==> src/rtl/alu_seq_loader.sv <==
// ---------------------------------------------------------------------------
// alu_seq_loader
//
// Loads two W-bit operands and an opcode from a narrow switch bus, one
// SWW-bit beat per load strobe (least-significant chunk first). It then runs
// a single ALU operation and holds the registered result and flags until the
// next execution or abort.
//
// Parameters
//   W    ALU data width (a multiple of SWW, at least 8)
//   SWW  switch-bus width; NB = W/SWW beats per operand
//   WOP  opcode width (at most SWW)
//
// Ports
//   clk       in   rising-edge clock for all state
//   rst       in   asynchronous active-low reset
//   sw        in   switch bus, sampled only on an accepted load beat
//   load      in   one-cycle beat strobe (already debounced/edge-detected)
//   clr       in   synchronous sequence abort, has priority over load
//   y         out  registered ALU result
//   carry     out  ADD carry-out
//   borrow    out  SUB unsigned borrow (A < B)
//   overflow  out  ADD/SUB signed overflow
//   zero      out  y == 0
//   neg       out  y[W-1]
//   valid     out  y and flags hold a completed result
//   phase     out  current FSM state
//
// state   | meaning
// --------+-----------------------------------------------------------------
// LOAD_A  | collecting operand A beats, chunk index k
// LOAD_B  | collecting operand B beats, chunk index k
// LOAD_OP | waiting for the opcode beat
// EXEC    | one-cycle execute; load ignored, result registered on exit
// DONE    | result valid; a load here starts the next A (chunk 0)
// ---------------------------------------------------------------------------
module alu_seq_loader #(
    parameter int W   = 16,
    parameter int SWW = 8,
    parameter int WOP = 6
) (
    input  logic           clk,
    input  logic           rst,
    input  logic [SWW-1:0] sw,
    input  logic           load,
    input  logic           clr,
    output logic [W-1:0]   y,
    output logic           carry,
    output logic           borrow,
    output logic           overflow,
    output logic           zero,
    output logic           neg,
    output logic           valid,
    output logic [2:0]     phase
);

    localparam int NB  = W / SWW;
    localparam int KW  = (NB > 1) ? $clog2(NB) : 1;
    localparam int SHW = $clog2(W);

    localparam logic [KW-1:0] K_LAST = KW'(NB - 1);

    localparam logic [WOP-1:0] OP_ADD = WOP'(6'b100000);
    localparam logic [WOP-1:0] OP_SUB = WOP'(6'b100010);
    localparam logic [WOP-1:0] OP_AND = WOP'(6'b100100);
    localparam logic [WOP-1:0] OP_OR  = WOP'(6'b100101);
    localparam logic [WOP-1:0] OP_XOR = WOP'(6'b100110);
    localparam logic [WOP-1:0] OP_NOR = WOP'(6'b100111);
    localparam logic [WOP-1:0] OP_SRL = WOP'(6'b000010);
    localparam logic [WOP-1:0] OP_SRA = WOP'(6'b000011);

    typedef enum logic [2:0] {
        LOAD_A  = 3'd0,
        LOAD_B  = 3'd1,
        LOAD_OP = 3'd2,
        EXEC    = 3'd3,
        DONE    = 3'd4
    } state_t;

    state_t         state;
    logic [KW-1:0]  k;
    logic [W-1:0]   a_reg;
    logic [W-1:0]   b_reg;
    logic [WOP-1:0] op_reg;

    logic [W:0]     sum;
    logic [W-1:0]   diff;
    logic [SHW-1:0] shamt;
    logic [W-1:0]   alu_y;
    logic           alu_c;
    logic           alu_b;
    logic           alu_v;

    assign phase = state;

    // ALU works purely from the captured registers; its result is only
    // registered on the edge leaving EXEC.
    always_comb begin
        sum   = {1'b0, a_reg} + {1'b0, b_reg};
        diff  = a_reg - b_reg;
        shamt = b_reg[SHW-1:0];
        alu_y = '0;
        alu_c = 1'b0;
        alu_b = 1'b0;
        alu_v = 1'b0;
        case (op_reg)
            OP_ADD: begin
                alu_y = sum[W-1:0];
                alu_c = sum[W];
                alu_v = (a_reg[W-1] == b_reg[W-1]) && (sum[W-1] != a_reg[W-1]);
            end
            OP_SUB: begin
                alu_y = diff;
                alu_b = (a_reg < b_reg);
                alu_v = (a_reg[W-1] ^ b_reg[W-1]) & (a_reg[W-1] ^ diff[W-1]);
            end
            OP_AND:  alu_y = a_reg & b_reg;
            OP_OR:   alu_y = a_reg | b_reg;
            OP_XOR:  alu_y = a_reg ^ b_reg;
            OP_NOR:  alu_y = ~(a_reg | b_reg);
            OP_SRL:  alu_y = a_reg >> shamt;
            OP_SRA:  alu_y = $unsigned($signed(a_reg) >>> shamt);
            default: alu_y = '0;
        endcase
    end

    always_ff @(posedge clk or negedge rst) begin
        if (!rst) begin
            state    <= LOAD_A;
            k        <= '0;
            a_reg    <= '0;
            b_reg    <= '0;
            op_reg   <= '0;
            y        <= '0;
            carry    <= 1'b0;
            borrow   <= 1'b0;
            overflow <= 1'b0;
            zero     <= 1'b0;
            neg      <= 1'b0;
            valid    <= 1'b0;
        end else if (clr) begin
            state    <= LOAD_A;
            k        <= '0;
            a_reg    <= '0;
            b_reg    <= '0;
            op_reg   <= '0;
            y        <= '0;
            carry    <= 1'b0;
            borrow   <= 1'b0;
            overflow <= 1'b0;
            zero     <= 1'b0;
            neg      <= 1'b0;
            valid    <= 1'b0;
        end else begin
            case (state)
                LOAD_A: begin
                    if (load) begin
                        for (int i = 0; i < NB; i++) begin
                            if (k == KW'(i)) a_reg[i*SWW +: SWW] <= sw;
                        end
                        if (k == K_LAST) begin
                            k     <= '0;
                            state <= LOAD_B;
                        end else begin
                            k <= k + 1'b1;
                        end
                    end
                end
                LOAD_B: begin
                    if (load) begin
                        for (int i = 0; i < NB; i++) begin
                            if (k == KW'(i)) b_reg[i*SWW +: SWW] <= sw;
                        end
                        if (k == K_LAST) begin
                            k     <= '0;
                            state <= LOAD_OP;
                        end else begin
                            k <= k + 1'b1;
                        end
                    end
                end
                LOAD_OP: begin
                    if (load) begin
                        op_reg <= sw[WOP-1:0];
                        state  <= EXEC;
                    end
                end
                EXEC: begin
                    y        <= alu_y;
                    carry    <= alu_c;
                    borrow   <= alu_b;
                    overflow <= alu_v;
                    zero     <= (alu_y == '0);
                    neg      <= alu_y[W-1];
                    valid    <= 1'b1;
                    state    <= DONE;
                end
                DONE: begin
                    // The beat that leaves DONE is already chunk 0 of the
                    // next A; y and flags stay put until the next EXEC.
                    if (load) begin
                        valid              <= 1'b0;
                        a_reg[SWW-1:0]     <= sw;
                        if (NB == 1) begin
                            k     <= '0;
                            state <= LOAD_B;
                        end else begin
                            k     <= KW'(1);
                            state <= LOAD_A;
                        end
                    end
                end
                default: begin
                    state <= LOAD_A;
                    k     <= '0;
                end
            endcase
        end
    end

endmodule

==> config.mk <==
export PLATFORM = asap7
export DESIGN_NAME = alu_seq_loader
export DESIGN_NICKNAME = d
export VERILOG_FILES = /design/src/rtl/alu_seq_loader.sv
export SDC_FILE = /design/constraint.sdc
export NUM_CORES = 1
export LEC_CHECK = 0
export BUFFER_PORTS_ARGS = -buffer_cell BUFx2_ASAP7_75t_R
export CORE_MARGIN = 2.5
export CORE_UTILIZATION = 35
export CORNER = BC
export CTS_BUF_LIST = BUFx4_ASAP7_75t_R BUFx8_ASAP7_75t_R
export DETAILED_ROUTE_END_ITERATION = 10
export GPL_TIMING_DRIVEN = 0
export PLACE_DENSITY_LB_ADDON = 0.25
export SYNTH_ARGS = -nofsm -noshare
export SYNTH_HDL_FRONTEND = slang
export SYNTH_SLANG_ARGS = --single-unit
==> constraint.sdc <==
# times in ps, capacitances in fF
create_clock -name clk -period 632 [get_ports clk]
set_input_delay 63.2 -clock clk [delete_from_list [all_inputs] [get_ports clk]]
set_output_delay 63.2 -clock clk [all_outputs]
set_load 2 [all_outputs]
==> results by group, run 1 <==
Global routing
  • Largest net degree at the start of global routing: 64
  • Vias in the first global route: 7,524
  • Tot GR Track Use: 7.29%
  • Grt total ovfl: 0
  • First-pass GRT wire length: 4420 um

Final layout
  • Fin cells: 1,072
  • Share of layout cells above drive strength 1: 37.4%
  • Multi-input logic area: 68.2 um^2
  • Fillers: 1,527
  • Area Growth Syn to Fin: 10.2%
  • Nets: 959
  • Ant diodes: 0
  • Storage cell area: 23.9 um^2
  • Util after Layout: 39.4%

Synthesis
  • Synth Instances: 835
  • Seq/Total Area, Yosys: 23.5%
  • Mapped Area: 102 um^2
  • Yosys warns: 1
  • Synth cell types: 48
  • FF+latch count, synth: 63
  • Mean Syn Cell Area: 0.122 um^2

CTS
  • CTS Buffer Depth: 2
  • Latest clock arrival within the worst-skew pair: 49 ps
  • CTS Buf Count: 9
  • Clk sinks: 63
  • Worst-path clk slew: 18 ps
  • # hold bufs at CTS: 0
  • CTS resizes: 0
  • H-tree Lvls: 3
  • Clock root cell: BUFx4
  • TritonCTS clock tree: done
  • Setup repair bufs after CTS: 0

Timing
  • Tcrit/Tclk final: 86.4%
  • Clk_skew: 3.34 ps
  • Fin. Hold Viols: 0
  • Worst rel slew slack: 26.0%
  • Final Setup Violations: 0
  • Final Slew Violations: 0
  • Setup TNS: 0 ps
  • RSZ-0062 raised after global routing: false
  • Measured slew at the worst slew-check pin: 237 ps
  • PnR worst setup slack: 85.9 ps
  • Final min period: 546 ps
  • Maximum operating frequency: 1.83 GHz

Route
  • Initial drt markers: 184
  • M2 Routed Length: 1170 um
  • Routed Antenna Nets: 0
  • Pre-antenna DRT Iters: 6
  • M4 routed WL: 343 um
  • Routed WL per cell: 2.81 um
  • Detailed Route WL: 3010 um
  • Vias per cell: 8.14
  • Post-route DRC: 0
  • Via count: 8,721
  • M3 routed WL: 1440 um

Outcome
  • Status: complete, no violations

Floorplanning
  • Die ar.: 486 um^2
  • # rows: 62
  • Die width: 22.1 um
  • # IOs: 37
  • Core ar.: 285 um^2
  • Die Height: 22.1 um
  • Starting Density: 35.8%

Worst setup path
  • CP Class: reg2reg
  • R2r setup slk: 86 ps
  • Worst Path Arrival: 581 ps
  • Worst path required time: 667 ps
  • Worst Reg-to-Reg Cells: 20
  • Crit Reg-Reg Startpoint: b_reg[0]
  • CP Launch Type: flop
  • Crit-path max FO: 10
  • CP Capture Type: flop
  • RR Endpoint: zero

Min path
  • Hold depth: 2
  • Hold endpoint: phase[2]
  • Hold Path Origin: clr
  • Hold crit path type: in2reg

Job
  • Max Cap Viol: 0

Place
  • PortBufs: 35
  • Hpwl dp: 2350 um
  • GPL Wtd Cong: 0.600
  • Cells after DPL: 1,056
  • Pre-CTS setup slack: 95.1 ps

Pwr
  • Pwr dens: 4470 nW/um^2
  • Lkg Pwr: 67.7 nW
  • Peak VDD IR: 0.00121 V
  • Power, Total: 0.000502 W
-- cell families after synthesis --
| logic type | Yosys count | synth area share [%] |
|---|---|---|
| and+or+nand+nor | 280 | 25.4 |
| AOI/OAI and AO/OA | 279 | 32.7 |
| buffers and inverters | 151 | 9.52 |
| DFF | 63 | 23.5 |
| adders and majority gates | 37 | 5.06 |
| xor gates and xnor gates | 24 | 3.82 |
| other | 1 | 0.0430 |
-- per-stage QoR --
stage | hold slack [ps] | instance area (um^2)
CTS | 27.7 | 112
global route | 28.3 | 112
detailed placement | 38.9 | 111
finish | 30.0 | 112
floorplan | 37.3 | 105
global placement | 38.6 | 111
-- critical path: stages, from the launching register on --
cell and delay [ps]:
DFFASRHQNx1 49, BUFx4f 23, BUFx2 28, NOR2x1 19, FAx1 21, INVx1 14
FAx1 27, MAJx2 29, OA21x2 23, OR5x1 33, AO221x1 27, AND2x4 17
MAJx2 19, MAJx2 22, INVx2 9, FAx1 43, OA21x2 24, AND3x1 22
OA31x2 26, AND5x1 27, AO32x2 21
-- power by group --
part	total [W]	switching [W]	leakage [nW]	internal (W)
logic	0.000283	0.000159	59.9	0.000124
clock network	0.000105	0.0000575	1.08	0.0000476
registers	0.000114	0.00000702	6.65	0.000107
-- synthesized netlist by cell type, drive strengths merged --
| cell | n | area share (%) |
|---|---|---|
| AND2 | 61 | 5.3 |
| AND3 | 35 | 3.0 |
| AND4 | 17 | 1.7 |
| AND5 | 4 | 0.46 |
| AO21 | 86 | 7.4 |
| AO211 | 5 | 1.1 |
| AO22 | 12 | 1.5 |
| AO221 | 11 | 1.6 |
| AO31 | 4 | 0.92 |
| AO32 | 19 | 2.2 |
| AO33 | 1 | 0.14 |
| AOI21 | 12 | 1.4 |
| AOI211 | 5 | 0.86 |
| AOI22 | 7 | 1.0 |
| AOI221 | 5 | 1.0 |
| BUF | 73 | 6.1 |
| DFFASRHQN | 63 | 23 |
| FA | 4 | 0.80 |
| INV | 78 | 3.4 |
| MAJ | 33 | 4.3 |
| NAND2 | 46 | 4.0 |
| NAND3 | 2 | 0.32 |
| NOR2 | 45 | 3.9 |
| NOR3 | 4 | 0.63 |
| OA21 | 34 | 3.4 |
| OA211 | 36 | 4.1 |
| OA22 | 2 | 0.29 |
| OA221 | 1 | 0.23 |
| OA222 | 2 | 0.34 |
| OA31 | 5 | 1.1 |
| OAI21 | 17 | 1.9 |
| OAI22 | 15 | 2.1 |
| OR2 | 19 | 1.6 |
| OR3 | 23 | 2.0 |
| OR4 | 16 | 1.6 |
| OR5 | 8 | 0.92 |
| TIEHI | 1 | 0.043 |
| XNOR2 | 23 | 3.7 |
| XOR2 | 1 | 0.16 |
-- layout make-up --
| type | count | area share, % |
|---|---|---|
| Multi-Input combinational cell | 620 | 60.8 |
| Sequential cell | 63 | 21.3 |
| Buffer | 73 | 5.54 |
| Tap cell | 124 | 3.22 |
| Inverter | 78 | 3.11 |
| Tie cell | 63 | 2.46 |
| Timing Repair Buffer | 35 | 2.27 |
| Clock buffer | 12 | 1.09 |
| Clock inverter | 4 | 0.234 |
-- placed cells by master, fill, tap and decap left out, types with 5 or more instances in the layout --
cell type	n
AND2x2	60
OA21x2	34
OA211x2	36
AOI211x1	5
OAI21x1	17
NOR2x1	45
BUFx4	12
AND4x1	17
INVx1	73
XNOR2x2	20
AOI221x1	5
OR2x2	19
AOI21x1	12
OA31x2	5
AO21x1	86
OAI22x1	15
TIEHIx1	63
OR5x1	8
OR4x1	16
AO22x1	12
AO221x1	11
MAJx2	33
BUFx4f	7
AO32x1	18
AO211x2	5
OR3x1	23
NAND2x1	46
BUFx2	79
AND3x1	34
AOI22x1	7
BUFx3	17
DFFASRHQNx1	63
INVx2	7
-- worst max path at each step --
stage,start,end,slack (ps)
global route,b_reg[0],zero,70
finish,b_reg[0],zero,86
detailed placement,b_reg[0],zero,95
floorplan,b_reg[0],zero,159
global placement,b_reg[0],zero,93
CTS,b_reg[0],zero,90
-- layer usage --
metal | vias up | share of wire [%] | track usage [%]
M3 | 607 | 48 | 14.4
M6 | 0 | 0 | 0
M4 | 42 | 11 | 2.60
M5 | 0 | 1.7 | 1.26
M7 | - | 0 | 0
M2 | 4924 | 39 | 17.1
M1 | 3148 | - | -
Note: power is estimated with default switching activity, not from simulation.
==> run 2, diff against run 1 <==
Settings changed: CORE_ASPECT_RATIO set to 0.7.
==> results by group, run 2 (synthesis results as in run 1) <==
CTS
  • CTS Buf Count: 9
  • H-tree Lvls: 3
  • Clock root cell: BUFx4
  • Worst-path clk slew: 19 ps
  • Latest clock arrival within the worst-skew pair: 51 ps
  • TritonCTS clock tree: done
  • # hold bufs at CTS: 0
  • Clk sinks: 63
  • CTS resizes: 0
  • Setup repair bufs after CTS: 0
  • CTS Buffer Depth: 2

Worst setup path
  • CP Class: reg2reg
  • Crit-path max FO: 10
  • WP depth: 20
  • Worst path required time: 667 ps
  • Crit-path max cell delay: 50 ps
  • Critical path cell sequence: BUFx4f > BUFx2 > NOR2x1 > FAx1 > INVx1 > FAx1 > MAJx2 > OA21x2 > OR5x1 > AO221x1 > AND2x4 > MAJx2 > MAJx2 > INVx2 > FAx1 > OA21x2 > AND3x1 > OA31x2 > AND5x1 > AO32x2
  • CP Launch Type: flop
  • Worst Path Arrival: 565 ps
  • Worst path top cell family by delay: adder cells
  • R2r setup slk: 102 ps
  • Crit Reg-Reg Startpoint: b_reg[0]
  • CP Capture Type: flop
  • Crit path launch: b_reg[0]
  • CP bufs+invs: 4
  • CP max stage cell: DFFASRHQNx1
  • Worst Reg-to-Reg Cells: 20

Timing
  • Worst rel slew slack: 67.6%
  • Final Slew Violations: 0
  • Clk_skew: 4.08 ps
  • Final Setup Violations: 0
  • Measured slew at the worst slew-check pin: 104 ps
  • Setup TNS: 0 ps
  • Maximum operating frequency: 1.89 GHz
  • Final min period: 530 ps
  • RSZ-0062 raised after global routing: false
  • Fin. Hold Viols: 0
  • Tcrit/Tclk final: 83.9%
  • Final hold slack: 21.2 ps

Outcome
  • Status: complete, no violations

Final layout
  • Multi-input logic area: 68.2 um^2
  • Commonest non-fill, non-tap cells in the layout: AO21x1 (86), BUFx2 (79), INVx1 (73), DFFASRHQNx1 (63), TIEHIx1 (63)
  • Commonest non-fill, non-tap cell in the layout: AO21x1
  • Area Growth Syn to Fin: 10.1%
  • Design area: 112 um^2
  • Storage cell area: 23.9 um^2
  • Fin cells: 1,053
  • Fillers: 1,469
  • Share of layout cells above drive strength 1: 37.5%
  • Nets: 960
  • Ant diodes: 0

Global routing
  • Tot GR Track Use: 7.49%
  • First-pass GRT wire length: 4530 um
  • Grt total ovfl: 0
  • Vias in the first global route: 7,346
  • Largest net degree at the start of global routing: 64

Route
  • Routed Antenna Nets: 0
  • Detailed Route WL: 3120 um
  • Pre-antenna DRT Iters: 4
  • M3 routed WL: 1260 um
  • M4 routed WL: 516 um
  • Via count: 8,911
  • Vias per cell: 8.46
  • M2 Routed Length: 1300 um
  • Initial drt markers: 243
  • Routed WL per cell: 2.96 um
  • Post-route DRC: 0

Job
  • Max Cap Viol: 0

Pwr
  • Peak VDD IR: 0.00147 V
  • Pwr dens: 4580 nW/um^2
  • Lkg Pwr: 68.1 nW

Floorplanning
  • Core ar.: 285 um^2
  • Starting Density: 35.7%
  • Die Height: 19.3 um
  • # rows: 52
  • # IOs: 37
  • Die width: 25.4 um
  • Die ar.: 489 um^2

Place
  • Placed Area: 110 um^2
  • Cells after DPL: 1,036
  • GPL Wtd Cong: 0.624
  • PortBufs: 35
  • Hpwl dp: 2450 um

Min path
  • Hold crit path type: in2async
[run 2: changes by cell type in the layout (fill, tap and decap cells not counted), sizes merged]
cell | previous run | this run
BUF | 120 | 119
INV | 82 | 84
[run 2: final timing paths]
path                            end
setup / recovery               zero
hold / removal                 y[0]
max in group asynchronous  a_reg[4]
setup reg to reg               zero
min in group clk           phase[2]
hold reg to reg                y[9]
[run 2: metal layers]
metal  up-vias  GRT usage, %
M1        3150             -
M4          55          3.97
M5           2         0.823
M7           -             0
M3         751          12.2
M6           0             0
M2        4953          19.8
[run 2: area by class of cell]
class | count | area share [%]
multi-input cells | 620 | 60.9
flip-flops and latches | 63 | 21.3
plain buffers | 73 | 5.54
inverters | 78 | 3.11
well taps | 104 | 2.71
repair buffers | 36 | 2.56
tie cells | 63 | 2.46
clock buffers | 10 | 0.976
clock inverters | 6 | 0.469
[run 2: power by group]
group | switching (W) | internal [W] | leakage [nW]
combinational | 0.000162 | 0.000124 | 60.3
sequential | 0.00000755 | 0.000107 | 6.65
clock | 0.0000661 | 0.0000472 | 1.23
total | 0.000235 | 0.000278 | 68.1
[run 2: metrics by stage]
stage	utilization (%)	worst slack, ps	total power [W]
after global placement	38.6	111	0.000398
after global routing	39.3	88.9	0.000531
after floorplan	-	159	0.000359
after CTS	39.2	107	0.000511
after detailed placement	38.6	114	0.000398
final	39.3	102	0.000514
